$ cat src/rtl/bist_ctrl_tdr.sv
// rtl/bist_ctrl_tdr.sv - BIST control test data register with start/busy/done handshake and run watchdog.
// Optional macro BIST_CTRL_TDR_FAIL_COUNT_EN adds a saturating failing-run counter to capture bits [19:16].
module bist_ctrl_tdr #(
    parameter int TIMEOUT_W = 16
) (
    input  logic       TCLK,
    input  logic       TRESET,
    input  logic       CaptureDR,
    input  logic       ShiftDR,
    input  logic       UpdateDR,
    input  logic       Enable,
    input  logic       SI,
    output logic       SO,
    output logic       BIST_START,
    output logic       BIST_ABORT,
    output logic [1:0] BIST_ALGO,
    input  logic       BIST_BUSY,
    input  logic       BIST_DONE,
    input  logic       BIST_FAIL
);

    localparam int DR_W = 20;
    localparam logic [TIMEOUT_W-1:0] WD_ONE = TIMEOUT_W'(1);

    typedef enum logic [1:0] {
        IDLE   = 2'd0,
        LAUNCH = 2'd1,
        RUN    = 2'd2
    } state_t;

    state_t               state_q, state_d;
    logic [DR_W-1:0]      sr_q, sr_d;
    logic                 start_q, start_d;
    logic                 abort_q, abort_d;
    logic [1:0]           algo_q, algo_d;
    logic [7:0]           loops_q, loops_d;
    logic [7:0]           runs_q, runs_d;
    logic                 done_q, done_d;
    logic                 fail_q, fail_d;
    logic                 timeout_q, timeout_d;
    logic                 cmd_err_q, cmd_err_d;
    logic                 aborted_q, aborted_d;
    logic [TIMEOUT_W-1:0] wd_q, wd_d;

    logic                 upd;
    logic                 cmd_start;
    logic                 cmd_abort;
    logic [1:0]           cmd_algo;
    logic [7:0]           cmd_loops;
    logic                 launch_req;
    logic                 abort_req;
    logic                 done_ev;
    logic [7:0]           loops_eff;
    logic [7:0]           runs_inc;
    logic [TIMEOUT_W-1:0] wd_inc;
    logic                 wd_expire;
    logic [3:0]           fail_cnt;
    logic [DR_W-1:0]      status;

    assign upd       = UpdateDR & Enable;
    assign cmd_start = sr_q[0];
    assign cmd_abort = sr_q[1];
    assign cmd_algo  = sr_q[3:2];
    assign cmd_loops = sr_q[11:4];

    assign launch_req = upd & cmd_start & ~cmd_abort & (state_q == IDLE);
    assign abort_req  = upd & cmd_abort & (state_q != IDLE);
    assign done_ev    = (state_q == RUN) & BIST_DONE & ~abort_req;

    // A loop count of zero still performs one run.
    assign loops_eff = (loops_q == 8'd0) ? 8'd1 : loops_q;
    assign runs_inc  = runs_q + 8'd1;
    // Expiry lands on the (2^TIMEOUT_W - 1)-th cycle spent in LAUNCH/RUN.
    assign wd_inc    = wd_q + WD_ONE;
    assign wd_expire = &wd_inc;

    assign status = {fail_cnt, runs_q, algo_q, aborted_q, cmd_err_q,
                     timeout_q, fail_q, done_q, (state_q != IDLE)};

    assign SO         = sr_q[0];
    assign BIST_START = start_q;
    assign BIST_ABORT = abort_q;
    assign BIST_ALGO  = algo_q;

    always_comb begin
        sr_d = sr_q;
        if (Enable) begin
            if (CaptureDR) begin
                sr_d = status;
            end else if (ShiftDR) begin
                sr_d = {SI, sr_q[DR_W-1:1]};
            end
        end
    end

    always_comb begin
        state_d   = state_q;
        abort_d   = 1'b0;
        algo_d    = algo_q;
        loops_d   = loops_q;
        runs_d    = runs_q;
        done_d    = done_q;
        fail_d    = fail_q;
        timeout_d = timeout_q;
        cmd_err_d = cmd_err_q;
        aborted_d = aborted_q;

        case (state_q)
            IDLE: begin
                if (launch_req) begin
                    algo_d    = cmd_algo;
                    loops_d   = cmd_loops;
                    runs_d    = 8'd0;
                    done_d    = 1'b0;
                    fail_d    = 1'b0;
                    timeout_d = 1'b0;
                    cmd_err_d = 1'b0;
                    aborted_d = 1'b0;
                    state_d   = LAUNCH;
                end
            end
            LAUNCH, RUN: begin
                if (abort_req) begin
                    abort_d   = 1'b1;
                    aborted_d = 1'b1;
                    done_d    = 1'b1;
                    state_d   = IDLE;
                end else begin
                    if (upd && cmd_start) begin
                        cmd_err_d = 1'b1;
                    end
                    // An end-of-run pulse beats a watchdog expiry in the same cycle.
                    if (done_ev) begin
                        runs_d = runs_inc;
                        fail_d = fail_q | BIST_FAIL;
                        if (runs_inc == loops_eff) begin
                            done_d  = 1'b1;
                            state_d = IDLE;
                        end else begin
                            state_d = LAUNCH;
                        end
                    end else if (wd_expire) begin
                        timeout_d = 1'b1;
                        done_d    = 1'b1;
                        abort_d   = 1'b1;
                        state_d   = IDLE;
                    end else if (state_q == LAUNCH && BIST_BUSY) begin
                        state_d = RUN;
                    end
                end
            end
            default: begin
                state_d = IDLE;
            end
        endcase
    end

    always_comb begin
        wd_d = wd_q;
        if (state_d != IDLE && state_d != state_q) begin
            wd_d = '0;
        end else if (state_q != IDLE) begin
            wd_d = wd_inc;
        end
    end

    assign start_d = (state_d == LAUNCH);

    always_ff @(posedge TCLK or posedge TRESET) begin
        if (TRESET) begin
            state_q   <= IDLE;
            sr_q      <= '0;
            start_q   <= 1'b0;
            abort_q   <= 1'b0;
            algo_q    <= 2'd0;
            loops_q   <= 8'd0;
            runs_q    <= 8'd0;
            done_q    <= 1'b0;
            fail_q    <= 1'b0;
            timeout_q <= 1'b0;
            cmd_err_q <= 1'b0;
            aborted_q <= 1'b0;
            wd_q      <= '0;
        end else begin
            state_q   <= state_d;
            sr_q      <= sr_d;
            start_q   <= start_d;
            abort_q   <= abort_d;
            algo_q    <= algo_d;
            loops_q   <= loops_d;
            runs_q    <= runs_d;
            done_q    <= done_d;
            fail_q    <= fail_d;
            timeout_q <= timeout_d;
            cmd_err_q <= cmd_err_d;
            aborted_q <= aborted_d;
            wd_q      <= wd_d;
        end
    end

`ifdef BIST_CTRL_TDR_FAIL_COUNT_EN
    logic [3:0] fail_cnt_q, fail_cnt_d;

    always_comb begin
        fail_cnt_d = fail_cnt_q;
        if (launch_req) begin
            fail_cnt_d = 4'd0;
        end else if (done_ev && BIST_FAIL && fail_cnt_q != 4'hF) begin
            fail_cnt_d = fail_cnt_q + 4'd1;
        end
    end

    always_ff @(posedge TCLK or posedge TRESET) begin
        if (TRESET) begin
            fail_cnt_q <= 4'd0;
        end else begin
            fail_cnt_q <= fail_cnt_d;
        end
    end

    assign fail_cnt = fail_cnt_q;
`else
    assign fail_cnt = 4'd0;
`endif

endmodule

$ cat config.mk
export PLATFORM = ihp-sg13g2
export DESIGN_NAME = bist_ctrl_tdr
export DESIGN_NICKNAME = d
export VERILOG_FILES = /design/src/rtl/bist_ctrl_tdr.sv
export SDC_FILE = /design/constraint.sdc
export NUM_CORES = 1
export LEC_CHECK = 0
export ABC_AREA = 1
export BUFFER_PORTS_ARGS = -buffer_cell sg13g2_buf_2
export CAP_MARGIN = 25
export CORE_UTILIZATION = 40
export CTS_BUF_LIST = sg13g2_buf_16
export CTS_CLUSTER_DIAMETER = 50
export CTS_CLUSTER_SIZE = 5
export DETAILED_ROUTE_END_ITERATION = 8
export PLACE_DENSITY = 0.58
export RECOVER_POWER = 100
export SYNTH_ARGS = -nofsm -noshare
export SYNTH_HDL_FRONTEND = slang
export SYNTH_SLANG_ARGS = --single-unit
$ cat constraint.sdc
create_clock -name TCLK -period 2.4 [get_ports TCLK]
set_clock_uncertainty 0.2 [all_clocks]
set_input_delay 0.48 -clock TCLK [delete_from_list [all_inputs] [get_ports TCLK]]
set_output_delay 0.48 -clock TCLK [all_outputs]
set_load 0.1 [all_outputs]
==> reports/metrics.csv, run 1 <==
stage,metric,value,unit
synthesis,Synth area leaders,"dfrbpq_1, nand2_1, o21ai_1, inv_1, a21oi_1",
place,PortBufs,14,
pwr,combinational share of power,10.9,%
sta,max-fanout violation count,1,
synthesis,yosys warns,1,
synthesis,Commonest cells post-synth,"nand2_1, dfrbpq_1, inv_1",
pwr,cell-internal power,0.002798,W
critical_path,"Req. time, crit path",2280,ps
critical_path,CP Capture Type,register,
critical_path,arrival time at the worst endpoint,1990,ps
critical_path,Startpoint Class,input port,
clock_network,Worst-Skew Late Latency,210,ps
drt,DR WL/cell,21.14,um
synthesis,largest area contributor in the netlist,dfrbpq_1,
clock_network,Post-CTS Setup Repair Bufs,0,
floorplanning,Row Count,31,
min_path,worst min-delay path category,reg2reg,
synthesis,post-synthesis cell type count,25,
clock_network,Clk Tree Root Cell,buf_16,
run_status,status,"complete, but fails checks",
drt,Initial DRC Count,85,
finish,cell area after layout,6713,um2
synthesis,syn nets,388,
sta,setup_tns,0,ps
place,Post-DP HPWL,6965,um
pwr,clock share of power,39.8,%
synthesis,Synth Area per Inst,15.21,um2
drt,DRC viols,0,
synthesis,top-count cell post-synth,nand2_1,
floorplanning,TAP cells,0,
sta,Worst-Margin Slew,426.5,ps
synthesis,area share of the largest cell type after synthesis,52.84,%
sta,"Hold Violations, Final",0,
place,Post-DP Area,5958,um2
synthesis,Post-Syn Instances,378,
global_route,GRT overflow,0,
clock_network,CTS sink cnt,62,
run,# Max-Cap Violations,0,
global_route,first-pass GRT wire length,15230,um
global_route,GRT Total Usage,5.664,%
pwr,Net Sw Power,0.0006959,W
drt,Final ANT Viol Nets,0,
drt,1st-pass router iterations,4,
sta,max frequency,474.1,MHz
clock_network,"CTS clk-pin slew, worst paths",20,ps
clock_network,worst-case clock buffer depth,2,
pwr,Peak VDD IR,16.83,mV
global_route,largest net degree at the start of global routing,17,
pwr,switching share of power,19.91,%
finish,share of layout cells above drive strength 1,10.35,%
clock_network,H-tree depth,4,
clock_network,CTS tree,built,
sta,Slew headroom,82.99,%
run_status,failing checks,max-fanout violations,
drt,sum of routed wire length over all layers,8983,um
finish,Inserted Diodes,0,
synthesis,ys flop type,dfrbpq_1,
sta,Tcrit/Tclk final,87.88,%
clock_network,TritonCTS Buffers,17,
critical_path,crit path max fanout,8,
floorplanning,Ports,15,
synthesis,number of synthesized register bits,62,
place,dpl cells,406,
sta,Finish-stage setup viols,0,
finish,Area Growth Syn to Fin,16.79,%
critical_path,CP Class,in2reg,
floorplanning,initial core utilization,41.04,%
drt,Vias,2478,
clock_network,Post-CTS Hold Fix Bufs,0,
floorplanning,DIE AREA,23990,um2
pwr,share of power burned in registers,49.3,%
pwr,power density over the cells,520.5,nW/um2
global_route,initial antenna violation count,0,
pwr,leakage power total,489.5,nW
sta,RSZ-0062 raised after global routing,false,
floorplanning,Chip Height,154.9,um
synthesis,post-synthesis cell area,5748,um2
floorplanning,Die X,154.9,um
floorplanning,Core ar.,14010,um2
sta,max-slew violations,0,
global_route,vias in the first global route,2581,
finish,final std cells w/o fill,425,
synthesis,sequential area share after synthesis,52.84,%
clock_network,CTS-repair resized insts,0,
finish,# fillers,851,
sta,fin crit period,2109,ps
place,RePlAce Congestion,0.4556,
drt,vias per cell,5.831,
finish,Final nets,435,
[cells in the final DEF, fill, tap and decap left out, drive strengths merged]
| cell | count |
|---|---|
| inv | 53 |
| xnor2 | 9 |
| nand4 | 5 |
| dfrbpq | 62 |
| nor4 | 1 |
| nand3b | 1 |
| a21o | 1 |
| xor2 | 9 |
| buf | 58 |
| and3 | 1 |
| o21ai | 42 |
| nand2b | 4 |
| a22oi | 1 |
| a21oi | 23 |
| nor3 | 10 |
| nand2 | 74 |
| nor2 | 28 |
| nand3 | 22 |
| nor2b | 21 |
[worst paths after layout]
path | from | to | slack (ps) | cells past startpoint
min in group asynchronous | TRESET | sr_q[16] | 430 | 2
max | Enable | wd_q[0] | 290 | 12
min reg2reg | sr_q[19] | sr_q[18] | 90 | 2
max in group asynchronous | TRESET | BIST_ABORT | 1030 | 4
min | sr_q[19] | sr_q[18] | 90 | 2
max reg2reg | runs_q[0] | wd_q[0] | 400 | 14
[routing by layer]
layer	track usage [%]	share of wire [%]	wire, um
Metal2	14.92	58	5172
Metal3	8.485	41	3671
Metal4	0	1.5	139
Metal5	0	0	0
[per-stage QoR]
stage	hold slack (ps)	total power [W]	setup slack, ps	util [%]
after global routing	73.01	0.003624	121.7	47.93
after detailed placement	86.17	0.002126	138.1	42.54
after CTS	86.35	0.003523	363.1	48.13
after floorplan	65.68	0.002022	424.6	-
final	86.33	0.003495	290.8	47.93
after global placement	80.99	0.002115	240.0	42.54
[cell families (layout without fill, tap and decap cells)]
logic type                Yosys count  in the layout  synth area share [%]
AOI/OAI and AO/OA                  67             67                 10.67
DFF                                62             62                 52.84
xor gates and xnor gates           18             18                 4.545
buffers and inverters              64            111                 6.787
and+or+nand+nor                   167            167                 25.16
[state kept, by name (all words and copies together) (netlist names)]
register / flops
fail_q: 1
aborted_q: 1
done_q: 1
runs_q: 8
wd_q: 16
BIST_START: 1
state_q: 1
BIST_ALGO: 2
timeout_q: 1
BIST_ABORT: 1
sr_q: 20
loops_q: 8
cmd_err_q: 1
[worst max-delay path, stage by stage]
cell and delay, ps:
buf_1 70, inv_1 50, nor3_1 230, inv_1 90, nand4_1 150, inv_1 140
nor2_1 140, nand3b_1 180, nand2b_1 120, nand2_1 70, buf_1 230, nor2b_2 60
[cell type report]
cell class | instances | area (um2) | share of cell area (%)
clock buffer | 17 | 771.1 | 11.49
clock inverter | 2 | 10.89 | 0.1622
inverter | 51 | 277.6 | 4.135
multi-input combinational | 252 | 2306 | 34.35
sequential | 62 | 3037 | 45.24
timing repair buffer | 41 | 310.3 | 4.622
[power groups by stage]
stage | registers (W) | clock network [W] | logic (W)
3_3_place_gp | 0.00173 | 0 | 0.000383
3_5_place_dp | 0.00174 | 0 | 0.000390
4_1_cts | 0.00173 | 0.00140 | 0.000393
6_report | 0.00172 | 0.00139 | 0.000381
5_1_grt | 0.00174 | 0.00145 | 0.000436
2_1_floorplan | 0.00178 | 0 | 0.000241
Power figures use the tool's default switching activity.
==> run 2: changes to the inputs <==
- CTS_BUF_LIST: sg13g2_buf_16 -> sg13g2_buf_4 sg13g2_buf_8
==> run 2 against run 1 <==
The flow still finishes with violations (max-fanout violations). Non-clock buffer count is the same. Maximum frequency grew 1.6%. Power shrank 18%. Register-to-register slack lost 80 ps. Critical path depth grew 2. Worst hold slack gained 9.6 ps. Via count grew 0.28%. Global-route usage shrank 0.075 points. Final area shrank 5.7%. Largest power group unchanged.
==> reports/metrics.csv, run 2 (same netlist as run 1, synthesis figures left out) <==
stage,metric,value,unit
finish,Inserted Diodes,0,
critical_path,worst-case reg-to-reg path depth,14,
clock_network,CTS tree,built,
clock_network,worst-case clock buffer depth,2,
global_route,GRT busiest layer,Metal2,
critical_path,"slowest stage cell, crit path",dfrbpq_1,
finish,"commonest non-fill, non-tap cell in the layout",nand2_1,
critical_path,most numerous cell on the critical path,nand2_1,
sta,max-slew violations,0,
floorplanning,DIE AREA,23990,um2
place,PortBufs,14,
floorplanning,Die X,154.9,um
global_route,GR Util Metal4,0,%
critical_path,crit path max fanout,8,
finish,max reg flops,20,
global_route,GRT Metal3 Usage,8.778,%
critical_path,crit-path cells,"nand2_1, nor2_1, nand4_1, xor2_1, xor2_1, nand3_1, nand2_1, nand2_2, nand2_2, nand2_2, nand2_1, nand2_1, buf_1, nor2b_2",
sta,Finish-stage setup viols,0,
sta,setup_tns,0,ps
clock_network,Post-CTS Setup Repair Bufs,0,
clock_network,Post-CTS Hold Fix Bufs,0,
place,RePlAce Congestion,0.4556,
critical_path,CP bufs+invs,1,
global_route,largest net degree at the start of global routing,17,
sta,max frequency,481.8,MHz
place,Post-DP HPWL,6965,um
clock_network,Worst-Skew Late Latency,330,ps
critical_path,"Req. time, crit path",2400,ps
clock_network,"CTS clk-pin slew, worst paths",30,ps
finish,Largest Register,sr_q,
drt,Metal2 wire length,4968,um
critical_path,CP Class,reg2reg,
place,dpl cells,406,
critical_path,Startpoint Class,register,
drt,DR WL/cell,20.88,um
sta,max-fanout violation count,1,
global_route,initial antenna violation count,0,
floorplanning,initial core utilization,41.04,%
drt,sum of routed wire length over all layers,8876,um
run,# Max-Cap Violations,0,
drt,Final ANT Viol Nets,0,
finish,fin util,45.19,%
critical_path,arrival time at the worst endpoint,2080,ps
global_route,vias in the first global route,2570,
finish,Area Growth Syn to Fin,10.10,%
critical_path,kind of cell adding the most delay to the critical path,simple AND/OR/NAND/NOR gates,
floorplanning,Ports,15,
drt,routed wl Metal3,3761,um
global_route,GRT overflow,0,
global_route,Metal2 usage,14.19,%
finish,Regs by FF count,"sr_q x20, wd_q x16",
sta,fin crit period,2075,ps
drt,routed wl Metal4,146,um
sta,"Hold Violations, Final",0,
pwr,Peak VDD IR,4.235,mV
drt,Initial DRC Count,102,
clock_network,H-tree depth,4,
floorplanning,Row Count,31,
floorplanning,Chip Height,154.9,um
clock_network,CTS sink cnt,62,
min_path,worst min-delay path category,reg2reg,
min_path,WHS Path Cells,2,
critical_path,Slowest Stage Delay on Critical Path,270,ps
critical_path,CP Capture Type,register,
run_status,status,"complete, but fails checks",
clock_network,Clk Tree Root Cell,buf_4,
run_status,failing checks,max-fanout violations,
sta,RSZ-0062 raised after global routing,false,
sta,Slew headroom,82.99,%
pwr,leakage power total,501.8,nW
finish,Final nets,435,
pwr,power density over the cells,455.5,nW/um2
global_route,first-pass GRT wire length,15110,um
drt,Vias,2485,
finish,highest-count cells in the layout ignoring fill and taps,"nand2_1, dfrbpq_1, inv_1",
drt,DRC viols,0,
critical_path,Critical Path Stages,14,
finish,final std cells w/o fill,425,
finish,share of layout cells above drive strength 1,10.12,%
floorplanning,TAP cells,0,
sta,Tcrit/Tclk final,86.48,%
global_route,GRT Total Usage,5.589,%
clock_network,TritonCTS Buffers,17,
clock_network,CTS-repair resized insts,0,
floorplanning,Core ar.,14010,um2
drt,vias per cell,5.847,
drt,1st-pass router iterations,4,
sta,Worst-Margin Slew,426.5,ps
## run 2: cell count changes in the layout (fill, tap and decap cells not counted)
cell	previous run	this run
buf_8	0	16
buf_1	34	33
nor2_1	27	28
buf_2	7	8
buf_4	0	1
buf_16	17	0
nor2_2	1	0
nand2_1	69	70
nand2_2	5	4
## run 2: worst reg2reg max path, delay by kind of cell (launching register included)
family / cells / stage delay, ps
AND/OR/NAND/NOR: 11 / 980
XOR/XNOR: 2 / 310
flip-flops: 1 / 270
buffers and inverters: 1 / 200
## run 2: per-layer routing
| metal | share of wire, % | up-vias |
|---|---|---|
| Metal3 | 42 | 35 |
| Metal1 | - | 1355 |
| Metal5 | 0 | - |
| Metal2 | 56 | 1095 |
| Metal4 | 1.6 | 0 |
## run 2: where the power goes
part / switching, W / total, W / internal (W)
Sequential: 0.0000810 / 0.00172 / 0.00164
Combinational: 0.000247 / 0.000382 / 0.000136
Clock: 0.000277 / 0.000781 / 0.000503
## run 2: final timing paths
kind | from | slack (ps) | end
worst max-delay path | runs_q[0] | 320 | wd_q[0]
worst min-delay path | sr_q[19] | 100 | sr_q[18]
worst max register to register | runs_q[0] | 320 | wd_q[0]
worst min register to register | sr_q[19] | 100 | sr_q[18]
max in group asynchronous | TRESET | 1150 | BIST_ABORT
min in group asynchronous | TRESET | 310 | sr_q[19]
## run 2: final cells by class
cell class,count,area (um2)
timing repair buffer,41,312.1
fill,878,7677
clock inverter,2,10.89
multi-input combinational,252,2299
sequential,62,3037
inverter,51,277.6
clock buffer,17,391.9
## run 2: stage by stage
stage	power, W	setup WS, ps	area [um2]	hold WS (ps)
finish	0.002882	324.6	6329	95.96
detailed placement	0.002126	138.1	5958	86.17
global route	0.003018	136.0	6329	110.5
floorplan	0.002022	424.6	5748	65.68
CTS	0.002917	416.7	6361	96.55
global placement	0.002115	240.0	5958	80.99
==> run 3: changes to the inputs <==
- GPL_TIMING_DRIVEN: unset -> 1
- clock period: 2.4 -> 2.5 ns (I/O delays scaled with it)
==> run 3 against run 2 <==
Critical path depth unchanged. First-iteration DRC count down 13%. Worst hold slack lost 2.4 ps. Count of clock-buffer cells in the layout stayed put. Final cell count is the same. Wire length up 1.7%. The run still ends with max-fanout violations unresolved. Worst setup slack better by 140 ps. Largest cell class unchanged. Register-to-register slack improved by 140 ps. Maximum frequency rose by 2.1%. Highest routed layer unchanged.
==> reports/metrics.csv, run 3 (same netlist as run 1, synthesis figures left out) <==
stage,metric,value,unit
place,Post-DP HPWL,6978,um
floorplanning,Core ar.,14010,um2
clock_network,CTS-repair resized insts,0,
critical_path,"Req. time, crit path",2500,ps
finish,share of layout cells above drive strength 1,10.35,%
drt,Vias,2478,
place,PortBufs,14,
drt,sum of routed wire length over all layers,9025,um
clock_network,"CTS clk-pin slew, worst paths",30,ps
global_route,initial antenna violation count,0,
sta,max-fanout violation count,1,
critical_path,crit path max fanout,8,
min_path,worst min-delay path category,reg2reg,
sta,max-slew violations,0,
finish,fin util,45.21,%
drt,Initial DRC Count,89,
finish,"commonest non-fill, non-tap cell in the layout",nand2_1,
finish,max reg flops,20,
floorplanning,DIE AREA,23990,um2
critical_path,Startpoint Class,register,
finish,cell area after layout,6332,um2
place,RePlAce Congestion,0.4556,
clock_network,Post-CTS Setup Repair Bufs,0,
drt,DR WL/cell,21.24,um
finish,final std cells w/o fill,425,
finish,sequential cell area,3037,um2
run,# Max-Cap Violations,0,
critical_path,crit-path cells,"nand2_2, nor2_2, nand4_1, xor2_1, xor2_1, nand3_1, nand2_1, nand2_2, nand2_1, nand2_1, nand2_2, nand2_1, buf_1, nor2b_2",
pwr,power density over the cells,437.6,nW/um2
clock_network,Clk Tree Root Cell,buf_4,
finish,area occupied by multi-input gates,2302,um2
sta,Finish-stage setup viols,0,
place,dpl cells,406,
run_status,failing checks,max-fanout violations,
sta,setup_tns,0,ps
global_route,GRT Total Usage,5.598,%
drt,DRC viols,0,
finish,# fillers,870,
global_route,GRT overflow,0,
floorplanning,Row Count,31,
critical_path,most numerous cell on the critical path,nand2_1,
drt,1st-pass router iterations,4,
clock_network,Worst-Skew Late Latency,330,ps
critical_path,CP Class,reg2reg,
clock_network,CTS tree,built,
sta,"Hold Violations, Final",0,
clock_network,H-tree depth,4,
clock_network,worst-case clock buffer depth,2,
floorplanning,Die X,154.9,um
finish,Area Growth Syn to Fin,10.16,%
floorplanning,TAP cells,0,
global_route,largest net degree at the start of global routing,17,
finish,Regs by FF count,"sr_q x20, wd_q x16",
floorplanning,initial core utilization,41.04,%
critical_path,kind of cell adding the most delay to the critical path,simple AND/OR/NAND/NOR gates,
sta,fin crit period,2032,ps
finish,Final nets,435,
run_status,status,"complete, but fails checks",
critical_path,CP bufs+invs,1,
finish,highest-count cells in the layout ignoring fill and taps,"nand2_1, dfrbpq_1, inv_1",
floorplanning,Ports,15,
clock_network,Post-CTS Hold Fix Bufs,0,
pwr,leakage power total,505.0,nW
critical_path,CP Capture Type,register,
sta,max frequency,492.0,MHz
drt,vias per cell,5.831,
sta,RSZ-0062 raised after global routing,false,
sta,Slew headroom,83.05,%
critical_path,"slowest stage cell, crit path",dfrbpq_1,
pwr,Peak VDD IR,17.92,mV
sta,Worst-Margin Slew,425.0,ps
clock_network,TritonCTS Buffers,17,
finish,Largest Register,sr_q,
sta,Tcrit/Tclk final,81.30,%
drt,Final ANT Viol Nets,0,
global_route,first-pass GRT wire length,15270,um
global_route,vias in the first global route,2545,
place,Post-DP Area,5958,um2
finish,Inserted Diodes,0,
floorplanning,Chip Height,154.9,um
critical_path,arrival time at the worst endpoint,2040,ps
critical_path,Slowest Stage Delay on Critical Path,270,ps
clock_network,CTS sink cnt,62,
run 3: cell types whose count changed in the layout (fill, tap and decap cells not counted):
cell    delta
nor2_1     -1
nor2_2     +1
run 3: final timing paths:
path | to | from | slack, ps | cells past startpoint
setup / recovery | wd_q[12] | runs_q[0] | 470 | 14
hold / removal | sr_q[18] | sr_q[19] | 90 | 2
setup reg to reg | wd_q[12] | runs_q[0] | 470 | 14
hold reg to reg | sr_q[18] | sr_q[19] | 90 | 2
max in group asynchronous | BIST_ABORT | TRESET | 1230 | 4
min in group asynchronous | sr_q[19] | TRESET | 330 | 2
run 3: worst reg2reg max path, stage by stage, from the launching register on:
cell,delay (ps)
dfrbpq_1,270
nand2_2,90
nor2_2,80
nand4_1,220
xor2_1,170
xor2_1,140
nand3_1,110
nand2_1,80
nand2_2,50
nand2_1,40
nand2_1,70
nand2_2,40
nand2_1,90
buf_1,210
nor2b_2,70
run 3: per-stage QoR:
stage               hold slack [ps]  setup slack (ps)  power [W]
finish                        93.52             467.5   0.002771
global route                  109.0             249.6   0.002897
CTS                           93.83             507.6   0.002801
detailed placement            86.17             215.9   0.002041
global placement              81.01             320.0   0.002030
floorplan                     65.68             504.6   0.001941
run 3: per-layer routing:
metal | routed length, um | share of wire [%] | vias to the layer above | global-route usage, %
Metal4 | 111 | 1.2 | 0 | 0
Metal5 | 0 | 0 | - | 0
Metal3 | 3769 | 42 | 34 | 8.368
Metal2 | 5145 | 57 | 1096 | 14.76
Metal1 | - | - | 1348 | -
run 3: area by class of cell:
cell class | count | share of cell area, %
timing repair buffer | 41 | 4.928
clock buffer | 17 | 6.189
clock inverter | 2 | 0.1719
sequential | 62 | 47.97
inverter | 51 | 4.384
multi-input combinational | 252 | 36.36
run 3: where the power goes:
part / switching, W / internal, W
clock: 0.000271 / 0.000483
sequential: 0.0000781 / 0.00157
combinational: 0.000236 / 0.000130
